## config.mk

```make
export PLATFORM = asap7
export DESIGN_NAME = bip_control_unit
export DESIGN_NICKNAME = d
export VERILOG_FILES = /design/src/rtl/bip_control_unit.sv
export SDC_FILE = /design/constraint.sdc
export NUM_CORES = 1
export LEC_CHECK = 0
export BUFFER_PORTS_ARGS = -buffer_cell BUFx2_ASAP7_75t_R
export CORE_ASPECT_RATIO = 1.4
export CORE_MARGIN = 1
export CORE_UTILIZATION = 41
export CORNER = TC
export DETAILED_ROUTE_END_ITERATION = 6
export GPL_ROUTABILITY_DRIVEN = 1
export PLACE_DENSITY = 0.87
export RECOVER_POWER = 100
export SYNTH_ARGS = -nofsm -noshare
export SYNTH_HDL_FRONTEND = slang
export SYNTH_SLANG_ARGS = --single-unit
```

## constraint.sdc

```tcl
# times in ps, capacitances in fF
create_clock -name i_clock -period 210 [get_ports i_clock]
set_input_delay 10.5 -clock i_clock [delete_from_list [all_inputs] [get_ports i_clock]]
set_output_delay 10.5 -clock i_clock [all_outputs]
set_load 2 [all_outputs]
```

## src/rtl/bip_control_unit.sv

```systemverilog
// rtl/bip_control_unit.sv - BIP fetch/execute control: PC, instruction decode, halt.
// Optional BIP_ILLEGAL_TRAP_EN: undefined opcodes halt the core and raise o_illegal.
module bip_control_unit #(
  parameter int NB_DATA            = 16,
  parameter int NB_OPCODE          = 5,
  parameter int NB_OPERAND         = 11,
  parameter int LOG2_N_INSMEM_ADDR = 11
) (
  input  logic                          i_clock,
  input  logic                          i_reset,
  input  logic                          i_enable,
  input  logic [NB_DATA-1:0]            i_instruction,
  output logic [LOG2_N_INSMEM_ADDR-1:0] o_insmem_addr,
  output logic                          o_insmem_en,
  output logic [NB_OPERAND-1:0]         o_operand,
  output logic [1:0]                    o_sel_a,
  output logic                          o_sel_b,
  output logic                          o_op,
  output logic                          o_wr_acc,
  output logic                          o_wr_ram,
  output logic                          o_rd_ram,
  output logic                          o_halted
`ifdef BIP_ILLEGAL_TRAP_EN
  ,
  output logic                          o_illegal
`endif
);

  typedef enum logic [1:0] {
    S_FETCH = 2'b00,
    S_EXEC  = 2'b01,
    S_HALT  = 2'b10
  } state_t;

  localparam logic [NB_OPCODE-1:0] OP_HALT    = 5'd0;
  localparam logic [NB_OPCODE-1:0] OP_STORE   = 5'd1;
  localparam logic [NB_OPCODE-1:0] OP_LDV     = 5'd2;
  localparam logic [NB_OPCODE-1:0] OP_LDI     = 5'd3;
  localparam logic [NB_OPCODE-1:0] OP_ADDV    = 5'd4;
  localparam logic [NB_OPCODE-1:0] OP_ADDI    = 5'd5;
  localparam logic [NB_OPCODE-1:0] OP_SUBV    = 5'd6;
  localparam logic [NB_OPCODE-1:0] OP_SUBI    = 5'd7;

  state_t                          state_q, state_d;
  logic [LOG2_N_INSMEM_ADDR-1:0]   pc_q, pc_d;
  logic [NB_OPCODE-1:0]            opcode;

  assign opcode        = i_instruction[NB_DATA-1 -: NB_OPCODE];
  assign o_operand     = i_instruction[NB_OPERAND-1:0];
  assign o_insmem_addr = pc_q;
  assign o_halted      = (state_q == S_HALT);

`ifdef BIP_ILLEGAL_TRAP_EN
  logic illegal_q, illegal_d;
  assign o_illegal = illegal_q;

  always_ff @(posedge i_clock) begin
    if (!i_reset) illegal_q <= 1'b0;
    else          illegal_q <= illegal_d;
  end
`endif

  always_ff @(posedge i_clock) begin
    if (!i_reset) begin
      state_q <= S_FETCH;
      pc_q    <= '0;
    end else begin
      state_q <= state_d;
      pc_q    <= pc_d;
    end
  end

  always_comb begin
    state_d     = state_q;
    pc_d        = pc_q;
    o_insmem_en = 1'b0;
    o_sel_a     = 2'b00;
    o_sel_b     = 1'b0;
    o_op        = 1'b0;
    o_wr_acc    = 1'b0;
    o_wr_ram    = 1'b0;
    o_rd_ram    = 1'b0;
`ifdef BIP_ILLEGAL_TRAP_EN
    illegal_d   = illegal_q;
`endif
    case (state_q)
      S_FETCH: begin
        o_insmem_en = 1'b1;
        state_d     = S_EXEC;
      end
      S_EXEC: begin
        pc_d    = pc_q + 1'b1;
        state_d = S_FETCH;
        case (opcode)
          OP_HALT: begin
            pc_d    = pc_q;
            state_d = S_HALT;
          end
          OP_STORE: o_wr_ram = 1'b1;
          OP_LDV: begin
            o_rd_ram = 1'b1;
            o_wr_acc = 1'b1;
          end
          OP_LDI: begin
            o_sel_a  = 2'b01;
            o_wr_acc = 1'b1;
          end
          OP_ADDV, OP_SUBV: begin
            o_rd_ram = 1'b1;
            o_sel_b  = 1'b1;
            o_op     = (opcode == OP_SUBV);
            o_sel_a  = 2'b10;
            o_wr_acc = 1'b1;
          end
          OP_ADDI, OP_SUBI: begin
            o_op     = (opcode == OP_SUBI);
            o_sel_a  = 2'b10;
            o_wr_acc = 1'b1;
          end
          default: begin
`ifdef BIP_ILLEGAL_TRAP_EN
            // Keep PC on the offending word so software can inspect it.
            pc_d      = pc_q;
            state_d   = S_HALT;
            illegal_d = 1'b1;
`endif
          end
        endcase
      end
      S_HALT:  state_d = S_HALT;
      default: state_d = S_FETCH;
    endcase

    // Program memory is disabled too, so the held instruction replays on resume.
    if (!i_enable) begin
      state_d     = state_q;
      pc_d        = pc_q;
      o_insmem_en = 1'b0;
      o_wr_acc    = 1'b0;
      o_wr_ram    = 1'b0;
      o_rd_ram    = 1'b0;
`ifdef BIP_ILLEGAL_TRAP_EN
      illegal_d   = illegal_q;
`endif
    end
  end

endmodule

```

==> impl_results.md, run 1 <==
- Status: finished, violations left
- Failing checks: setup timing
- Post-layout util: 65.0%
- H-tree Lvls: 1
- Internal power: 0.106 mW
- Storage element area: 3.79 sq um
- Number of placement rows: 23
- Leading area contributor after synthesis: DFFHQNx1
- Finish-stage setup viols: 14
- Critical path buffers and inverters: 3
- F_max: 4070 MHz
- DR WL M3: 148 um
- Clock power frac: 30.9%
- Final Max Tran Viols: 0
- Vias in the first global route: 1099
- Cell variety after synth: 21
- Post-DRT Antenna Nets: 0
- # DRC: 0
- Chip width: 6.61 um
- Ant diodes: 0
- Largest net degree at the start of global routing: 18
- Mean post-synth cell area: 0.113 sq um
- Top cell by count, worst path: BUFx6f
- M2 wire length: 94 um
- Sw power: 0.0377 mW
- Post-synthesis sequential area ratio: 31.1%
- Critical path endpoint category: output port
- FF+latch count, synth: 13
- Top-count cell post-synth: INVx1
- Post-route setup slack: -35.7 ps
- Crit path kind: register to output port
- First-pass GRT wire length: 478 um
- Comb pwr share: 17.2%
- I/O pin count: 50
- Switching Share: 26.2%
- Top cell family by delay on the critical path: flip-flops
- Clk pin slew, worst setup/hold paths: 25 ps
- Final WL: 295 um
- Synthesized instance count: ~110
- Critical Path Start Type: register
- Max_cap viols: 0
- Ordered cell list for the critical path: INVx2 -> BUFx6f -> AND3x4 -> OA211x2 -> AND2x2 -> BUFx6f
- CP max stage delay: 61 ps
- Synthesized area: 12.2 sq um
- First-pass DRT Iterations: 2
- Die Footprint: 55.8 sq um
- WP data arrival: 235 ps
- Commonest cells in the netlist: INVx1 (17), BUFx2 (13), DFFHQNx1 (13)
- Hold crit path type: input port to register
- Slowest CP cell: DFFHQNx1
- Ys async rst share: 0%
- Slew Limit Headroom: 79.7%
- CTS tree: built
- Worst Tran Pin Value: 64.8 ps
- Main flop type after synthesis: DFFHQNx1
- Yosys Warn Count: 1
- IO Port Bufs: 27
- DRT iter0 DRCs: 27
- Fin. Hold Viols: 0
- Clock tree sinks: 13
- Final Skew: 2.79 ps
- Gr usage total: under 10%
- DP HPWL: 220 um
- Gr ovfl total: 0
- Net Count, Synth: 127
- P_leak: 19.5 nW
- Wire length on M4: 35 um
- Worst IR Drop VDD: 3760 uV
- CTS Buf Count: 3
- Root Driver: BUFx2
- RSZ-0062 raised after global routing: yes
- Fin nets: 168
- Via-to-Cell Ratio: 5.66
- Die H: 8.45 um
- Layout fillers: 146
- Final period util: 117%
- Largest fanout on the critical path: 2
- Sequential fraction of design power: 51.9%
- Insertion delay of the later-clocked pin in the worst-skew pair: ~43 ps
- WL/cell: 1.52 um
- Minimum clock period: 246 ps
- Synth top area share: between 30% and 40%
- Cell Pwr Density: 7870 mW/mm^2
- Top post-synthesis cells by area: DFFHQNx1 (31%), AND2x2 (7.9%), BUFx2 (7.8%)
- Area grow syn2layout: 50.1%
- Initial cell density of the core: 43.3%
- Clk buf depth: 2
- Core ar.: between 20 and 30 sq um
- Layout cell share with drive strength beyond 1: 58.1%
- Footprint of the multi-input gates: 7.74 sq um
- Hold Slack: between 6 and 7 ps
- Via total after detailed routing: 1098
- Critical Path RT: between 150 and 200 ps
- RD Place Congestion: 0.538
worst reg2reg max path: cells and delay by family, from the launching register on:
| family | cells | stage delay [ps] |
|---|---|---|
| flip-flops | 1 | 64 |
| AND/OR/NAND/NOR | 3 | 133 |
| AO/OA/AOI/OAI | 1 | 24 |
state kept, by name, indices dropped and copies added (netlist names):
signal	flops
state_q	2
o_insmem_addr	11
layer usage:
layer	up-vias	global-route usage, %
M1	443	-
M2	564	11.6
M6	0	0.362
M5	4	3.17
M7	-	0
M4	34	3.70
M3	53	14.4
power by group through the flow:
stage	Combinational (mW)	Clock (mW)	Sequential, mW
after global routing	0.0259	0.0458	0.0749
after floorplan	0.0154	0	0.0785
final	0.0248	0.0444	0.0748
after CTS	0.0233	0.0444	0.0748
after detailed placement	0.0203	0	0.0779
after global placement	0.0200	0	0.0779
cells in the final DEF, fill, tap and decap left out:
cell type / n
BUFx3: 25
BUFx2: 24
INVx1: 16
DFFHQNx1: 13
AND2x2: 11
AO21x1: 7
NOR2x1: 6
AND4x1: 6
AND5x2: 6
AND3x1: 5
BUFx6f: 5
OR3x1: 4
OA21x2: 4
OA211x2: 2
OR4x1: 2
XNOR2x2: 2
OA31x2: 2
INVx2: 1
AND3x4: 1
AND3x2: 1
OR5x1: 1
NAND3x1: 1
OR4x2: 1
AO21x2: 1
NAND2x1: 1
layout make-up:
type / instances / area share [%]
multi-input cells: 64 / 42.3
well taps: 46 / 7.33
inverters: 17 / 4.14
flip-flops and latches: 13 / 20.7
repair buffers: 50 / 23.9
clock buffers: 4 / 1.59
per-stage QoR:
| stage | total power [mW] | setup WS (ps) | cell area, sq um | std cells | setup TNS [ps] |
|---|---|---|---|---|---|
| global placement | 0.0979 | -3.54 | 16.6 | 183 | -3.54 |
| global route | 0.147 | -42.0 | 18.3 | 194 | -339 |
| floorplan | 0.0939 | -7.43 | 12.9 | 108 | -32.8 |
| finish | 0.144 | -35.7 | 18.3 | 194 | -236 |
| detailed placement | 0.0983 | -5.91 | 16.6 | 183 | -8.33 |
| CTS | 0.143 | -35.8 | 17.8 | 191 | -219 |
path summary, 6_finish.rpt:
path	start	to	slack, ps	cells after the start
hold / removal	i_enable	state_q[0]	6	3
setup reg to reg	o_insmem_addr[1]	o_insmem_addr[6]	-14	4
setup / recovery	state_q[0]	o_rd_ram	-36	6
hold reg to reg	o_insmem_addr[8]	o_insmem_addr[8]	79	2
cell families after synthesis:
| group | Yosys count | share of synthesized area, % |
|---|---|---|
| AO/OA/AOI/OAI | 16 | 14.7 |
| flip-flops | 13 | 31.1 |
| buffers and inverters | 31 | 15.1 |
| AND/OR/NAND/NOR | 46 | 36.5 |
| XOR/XNOR | 2 | 2.63 |
repair_timing:
item | CTS | global route
endpoints found under the hold margin | 0 | 0
resized for setup | 11 | 3
setup buffers | 4 | 4
hold buffers | 0 | 0
pin swaps | 11 | 1
endpoints found under the setup margin | 11 | 19
Note: power is estimated with default switching activity, not from simulation.
==> run 2, diff against run 1 <==
--- a/config.mk
+++ b/config.mk
@@ -8,11 +8,11 @@
 export BUFFER_PORTS_ARGS = -buffer_cell BUFx2_ASAP7_75t_R
 export CORE_ASPECT_RATIO = 1.4
 export CORE_MARGIN = 1
-export CORE_UTILIZATION = 41
+export CORE_UTILIZATION = 34
 export CORNER = TC
 export DETAILED_ROUTE_END_ITERATION = 6
 export GPL_ROUTABILITY_DRIVEN = 1
-export PLACE_DENSITY = 0.87
+export PLACE_DENSITY = 0.76
 export RECOVER_POWER = 100
 export SYNTH_ARGS = -nofsm -noshare
 export SYNTH_HDL_FRONTEND = slang
==> impl_results.md, run 2 (synthesized netlist as in run 1, its figures left out) <==
- Pre-CTS setup slack: -6.38 ps (-0.464 ps)
- Status: finished, violations left
- Post-DRT Antenna Nets: 0 (unchanged)
- First-pass DRT Iterations: 2 (unchanged)
- I/O pin count: 50 (unchanged)
- Final period util: 116% (-1.1 points)
- First-pass GRT wire length: 441 um (-7.7%)
- Commonest non-fill, non-tap cells in the layout: BUFx2 (31), INVx1 (16), BUFx3 (15)
- Worst IR Drop VDD: 3040 uV (-19%)
- RSZ-0062 raised after global routing: yes
- Largest fanout on the critical path: 2 (unchanged)
- Max_cap viols: 0 (unchanged)
- CP max stage delay: 61 ps (about the same)
- Die Footprint: 64.1 sq um (+15%)
- Final WL: 269 um (-8.8%)
- Post-route setup slack: -33.4 ps (+2.32 ps)
- Critical Path RT: 200 ps (about the same)
- F_max: 4110 MHz (+0.95%)
- WL/cell: 1.39 um (-8.3%)
- Gr usage total: 5.30% (-1.5 points)
- Commonest non-fill, non-tap cell in the layout: BUFx2
- Hold crit path type: input port to register
- Die H: 9.08 um (+7.5%)
- Finish-stage setup viols: 11 (-3)
- Top cell by count, worst path: BUFx6f
- Layout cell share with drive strength beyond 1: 55.9% (-2.2 points)
- Minimum clock period: 243 ps (-2.32 ps)
- Tot Pwr: 0.142 mW (-1.5%)
- Number of placement rows: 25 (+8.7%)
- Final Max Tran Viols: 0 (unchanged)
- Hold-fix buffer count after cts: 0 (unchanged)
- H-tree Lvls: 1 (unchanged)
- Max reg flops: 11 (unchanged)
- Worst Tran Pin Value: 61.6 ps (-3.20 ps)
- DRT iter0 DRCs: 12 (-56%)
- Critical path buffers and inverters: 3 (unchanged)
- P_leak: 17.8 nW (-8.8%)
- CTS tree: built
- Chip width: 7.06 um (+6.8%)
- Gr ovfl total: 0 (unchanged)
- Top cell family by delay on the critical path: flip-flops
- Critical Path Start Type: register
- CTS Buf Count: 3 (unchanged)
- Clk buf depth: 2 (unchanged)
- Ordered cell list for the critical path: INVx2 -> BUFx6f -> AND3x4 -> OA211x2 -> AND2x2 -> BUFx6f
- Fin. Hold Viols: 0 (unchanged)
- # DRC: 0 (unchanged)
- Root Driver: BUFx2
- Cell Pwr Density: 8020 mW/mm^2 (+2.0%)
- Slowest CP cell: DFFHQNx1
- Ant diodes: 0 (unchanged)
- Failing checks: setup timing
- Slew Limit Headroom: 80.7% (+1.0 points)
- Vias in the first global route: 1033 (-6.0%)
- Initial cell density of the core: 36.0% (-7.3 points)
- Via total after detailed routing: 1053 (-4.1%)
- DP HPWL: 215 um (-2.5%)
- RD Place Congestion: 0.542 (+0.59%)
- Via-to-Cell Ratio: 5.46 (-3.6%)
- IO Port Bufs: 27 (unchanged)
- Clock tree sinks: 13 (unchanged)
- Critical path endpoint category: output port
- Final Skew: 1.96 ps (-0.824 ps)
- Insertion delay of the later-clocked pin in the worst-skew pair: 42 ps (about the same)
- Clk pin slew, worst setup/hold paths: 25 ps (about the same)
- Largest net degree at the start of global routing: 18 (unchanged)
- WP data arrival: 233 ps (-2 ps)
- Core ar.: 33.9 sq um (+20%)
- Fin nets: 163 (-3.0%)
- Crit path kind: register to output port
- Final TNS setup: -194 ps (+41.1 ps)
- Area grow syn2layout: 45.1%
==> run 2: cell count changes in the layout (fill, tap and decap cells not counted), sizes merged <==
cell  change
BUF       -5
==> run 2: per-stage QoR <==
stage | util, % | cell area, sq um | hold WS, ps | cells
4_1_cts | 51.2 | 17.4 | 6.45 | 191
3_5_place_dp | 48.5 | 16.4 | 21.0 | 184
2_1_floorplan | - | 12.9 | 29.0 | 108
6_report | 52.2 | 17.7 | 7.20 | 193
5_1_grt | 52.2 | 17.7 | 6.44 | 193
3_3_place_gp | 48.5 | 16.4 | 21.0 | 184
==> run 2: report_power, final <==
part / switching [mW] / internal (mW) / total, mW
sequential: 0.000762 / 0.0740 / 0.0748
combinational: 0.0114 / 0.0119 / 0.0233
clock: 0.0244 / 0.0193 / 0.0438
==> run 2: cell type report <==
cell class,instances,area [sq um]
flip-flops and latches,13,3.79
well taps,50,1.46
repair buffers,45,3.72
inverters,17,0.758
clock buffers,4,0.292
multi-input cells,64,7.67
fillers,198,16.2
==> run 2: what timing repair did <==
item	CTS	global route
setup buffers	3	3
gates resized for setup	9	2
pin swaps	5	2
endpoints found under the setup margin	11	15
hold endpoints to repair	0	0
==> run 2: path summary, 6_finish.rpt <==
check,start,end,slack [ps],cells past startpoint
max reg2reg,o_insmem_addr[1],o_insmem_addr[6],-10,4
min,i_reset,o_insmem_addr[4],7,2
min reg2reg,o_insmem_addr[8],o_insmem_addr[8],80,2
max,state_q[0],o_rd_ram,-33,6
==> run 2: metal layers <==
metal | GRT usage [%] | vias up | routed length, um
M7 | 0 | - | 0
M6 | 0.316 | 0 | 1
M5 | 2.42 | 6 | 15
M4 | 1.95 | 26 | 29
M3 | 11.2 | 61 | 130
M2 | 9.96 | 527 | 93
M1 | - | 433 | -
==> run 3, diff against run 2 <==
--- a/config.mk
+++ b/config.mk
@@ -14,6 +14,7 @@
 export GPL_ROUTABILITY_DRIVEN = 1
 export PLACE_DENSITY = 0.76
 export RECOVER_POWER = 100
+export REMOVE_ABC_BUFFERS = 1
 export SYNTH_ARGS = -nofsm -noshare
 export SYNTH_HDL_FRONTEND = slang
 export SYNTH_SLANG_ARGS = --single-unit
==> impl_results.md, run 3 (synthesized netlist as in run 1, its figures left out) <==
- F_max: 4080 MHz (-0.75%)
- CP max stage delay: 58 ps (-3 ps)
- Layout fillers: 193 (-2.5%)
- H-tree Lvls: 1 (unchanged)
- Ant diodes: 0 (unchanged)
- Via-to-Cell Ratio: 5.37 (-1.6%)
- Critical Path Start Type: register
- Crit path depth: 6 (unchanged)
- Crit path capture: o_rd_ram
- Switching Share: 25.6% (-0.22 points)
- Minimum clock period: 245 ps (+1.85 ps)
- Initial cell density of the core: 36.0% (unchanged)
- DP HPWL: 225 um (+4.6%)
- Worst IR Drop VDD: 5630 uV (+85%)
- Crit path kind: register to output port
- Comb pwr share: 16.2% (-0.2 points)
- Failing checks: setup timing
- Final Max Tran Viols: 0 (unchanged)
- Ordered cell list for the critical path: INVx1 -> BUFx3 -> AND3x4 -> OA211x2 -> AND2x4 -> BUFx6f
- CTS Buf Count: 3 (unchanged)
- WL/cell: 1.49 um (+7.1%)
- Hold-fix buffer count after cts: 0 (unchanged)
- Top cell family by delay on the critical path: flip-flops
- Hold crit path type: input port to register
- Commonest non-fill, non-tap cells in the layout: BUFx3 (26), BUFx2 (25), INVx1 (17)
- Die Footprint: 64.1 sq um (unchanged)
- Largest fanout on the critical path: 2 (unchanged)
- RD Place Congestion: 0.541 (-0.15%)
- Root Driver: BUFx2
- R2r startpoint: o_insmem_addr[1]
- Layout cell share with drive strength beyond 1: 55.1% (-0.84 points)
- P_leak: 18.8 nW (+5.7%)
- Chip width: 7.06 um (unchanged)
- Status: finished, violations left
- Fin area: 17.5 sq um (-1.2%)
- Gr usage total: 5.63% (+0.33 points)
- Worst Tran Pin Value: 56.4 ps (-5.21 ps)
- Fin. Hold Viols: 0 (unchanged)
- Clk pin slew, worst setup/hold paths: 25 ps (about the same)
- Worst Reg-to-Reg Cells: 5 (+1)
- Critical Path RT: 200 ps (about the same)
- Storage element area: 3.79 sq um (unchanged)
- Final WL: 294 um (+9.3%)
- Max_cap viols: 0 (unchanged)
- Slowest CP cell: DFFHQNx1
- Reg2reg end: o_insmem_addr[8]
- WP data arrival: 235 ps (+2 ps)
- Setup crit start: state_q[0]
- Post-route setup slack: -35.3 ps (-1.85 ps)
- Commonest non-fill, non-tap cell in the layout: BUFx3
- R2R setup slack: -12 ps (-2 ps)
- First-pass GRT wire length: 457 um (+3.6%)
- Internal power: 0.105 mW (-0.40%)
- Footprint of the multi-input gates: 7.10 sq um (-7.4%)
- Clock tree sinks: 13 (unchanged)
- Largest net degree at the start of global routing: 18 (unchanged)
- Final Skew: 2.68 ps (+0.721 ps)
- Insertion delay of the later-clocked pin in the worst-skew pair: 42 ps (about the same)
- I/O pin count: 50 (unchanged)
- Area grow syn2layout: 43.4%
- Number of placement rows: 25 (unchanged)
- Slew Limit Headroom: 82.4% (+1.6 points)
- RSZ-0062 raised after global routing: yes
- Max reg flops: 11 (unchanged)
- Core ar.: 33.9 sq um (unchanged)
- Gr ovfl total: 0 (unchanged)
- Final period util: 117% (+0.88 points)
- First-pass DRT Iterations: 2 (unchanged)
- Clk buf depth: 2 (unchanged)
- Die H: 9.08 um (unchanged)
- Finish-stage setup viols: 13 (+2)
- Post-DRT Antenna Nets: 0 (unchanged)
- Critical path buffers and inverters: 3 (unchanged)
- DRT iter0 DRCs: 9 (-3)
- Via total after detailed routing: 1058 (+0.47%)
- Clock power frac: 30.8% (about the same)
- Vias in the first global route: 1075 (+4.1%)
- Fin nets: 167 (+2.5%)
- Critical path endpoint category: output port
- Placed Area: 15.9 sq um (-3.2%)
- Cell Pwr Density: 8060 mW/mm^2 (+0.47%)
- # DRC: 0 (unchanged)
- Sequential fraction of design power: 53.0% (+0.3 points)
- Pre-CTS setup slack: -15.5 ps (-9.12 ps)
- CTS tree: built
- IO Port Bufs: 27 (unchanged)
- Sw power: 0.0360 mW (-1.5%)
==> run 3: changes by cell type in the layout (fill, tap and decap cells not counted), sizes merged <==
cell  previous run  this run
BUF             49        53
==> run 3: worst min path at each step <==
stage	from	cells after the start	end	slack, ps
after floorplan	i_reset	1	o_insmem_addr[1]	12
after global placement	i_instruction[0]	0	o_operand[0]	21
after detailed placement	i_instruction[0]	0	o_operand[0]	21
after CTS	i_reset	2	o_insmem_addr[4]	5
after global routing	i_reset	2	o_insmem_addr[4]	4
final	i_reset	2	o_insmem_addr[4]	5
==> run 3: timing repair <==
action	CTS	global route
resized for setup	10	5
setup buffers	3	3
endpoints found under the setup margin	13	18
pin swaps	10	4
==> run 3: worst reg2reg max path: cells and delay by family (launching register included) <==
family,cells,stage delay [ps]
flip-flops,1,61
AO/OA/AOI/OAI,2,40
AND/OR/NAND/NOR,2,96
buffers and inverters,1,25
==> run 3: area by class of cell <==
type / instances / share of cell area (%)
Timing Repair Buffer: 49 / 23.4
Sequential cell: 13 / 21.7
Inverter: 17 / 4.25
Clock buffer: 4 / 1.67
Multi-Input combinational cell: 64 / 40.6
Tap cell: 50 / 8.34
==> run 3: metrics by stage <==
| stage | setup TNS (ps) | hold slack (ps) | cells | total power [mW] | util (%) |
|---|---|---|---|---|---|
| 6_report | -228 | 4.99 | 197 | 0.141 | 51.6 |
| 5_1_grt | -325 | 4.40 | 197 | 0.145 | 51.6 |
| 4_1_cts | -279 | 4.56 | 194 | 0.139 | 49.7 |
| 3_5_place_dp | -72.0 | 21.1 | 187 | 0.0971 | 47.0 |
| 3_3_place_gp | -47.8 | 21.1 | 187 | 0.0967 | 47.0 |
| 2_1_floorplan | -201 | 12.4 | 94 | 0.0866 | - |
==> run 3: power groups by stage <==
stage	Clock (mW)	Sequential [mW]	Combinational, mW
after floorplan	0	0.0784	0.00821
after global placement	0	0.0778	0.0189
after detailed placement	0	0.0779	0.0193
after CTS	0.0431	0.0747	0.0212
after global routing	0.0465	0.0746	0.0238
final	0.0434	0.0746	0.0228
==> run 3: per-layer routing <==
metal	wire length, um	vias to the layer above	global-route usage, %
M3	141	48	11.4
M4	37	22	3.45
M2	94	537	9.39
M7	0	-	0
M5	15	10	2.42
M1	-	441	-
M6	5	0	1.37
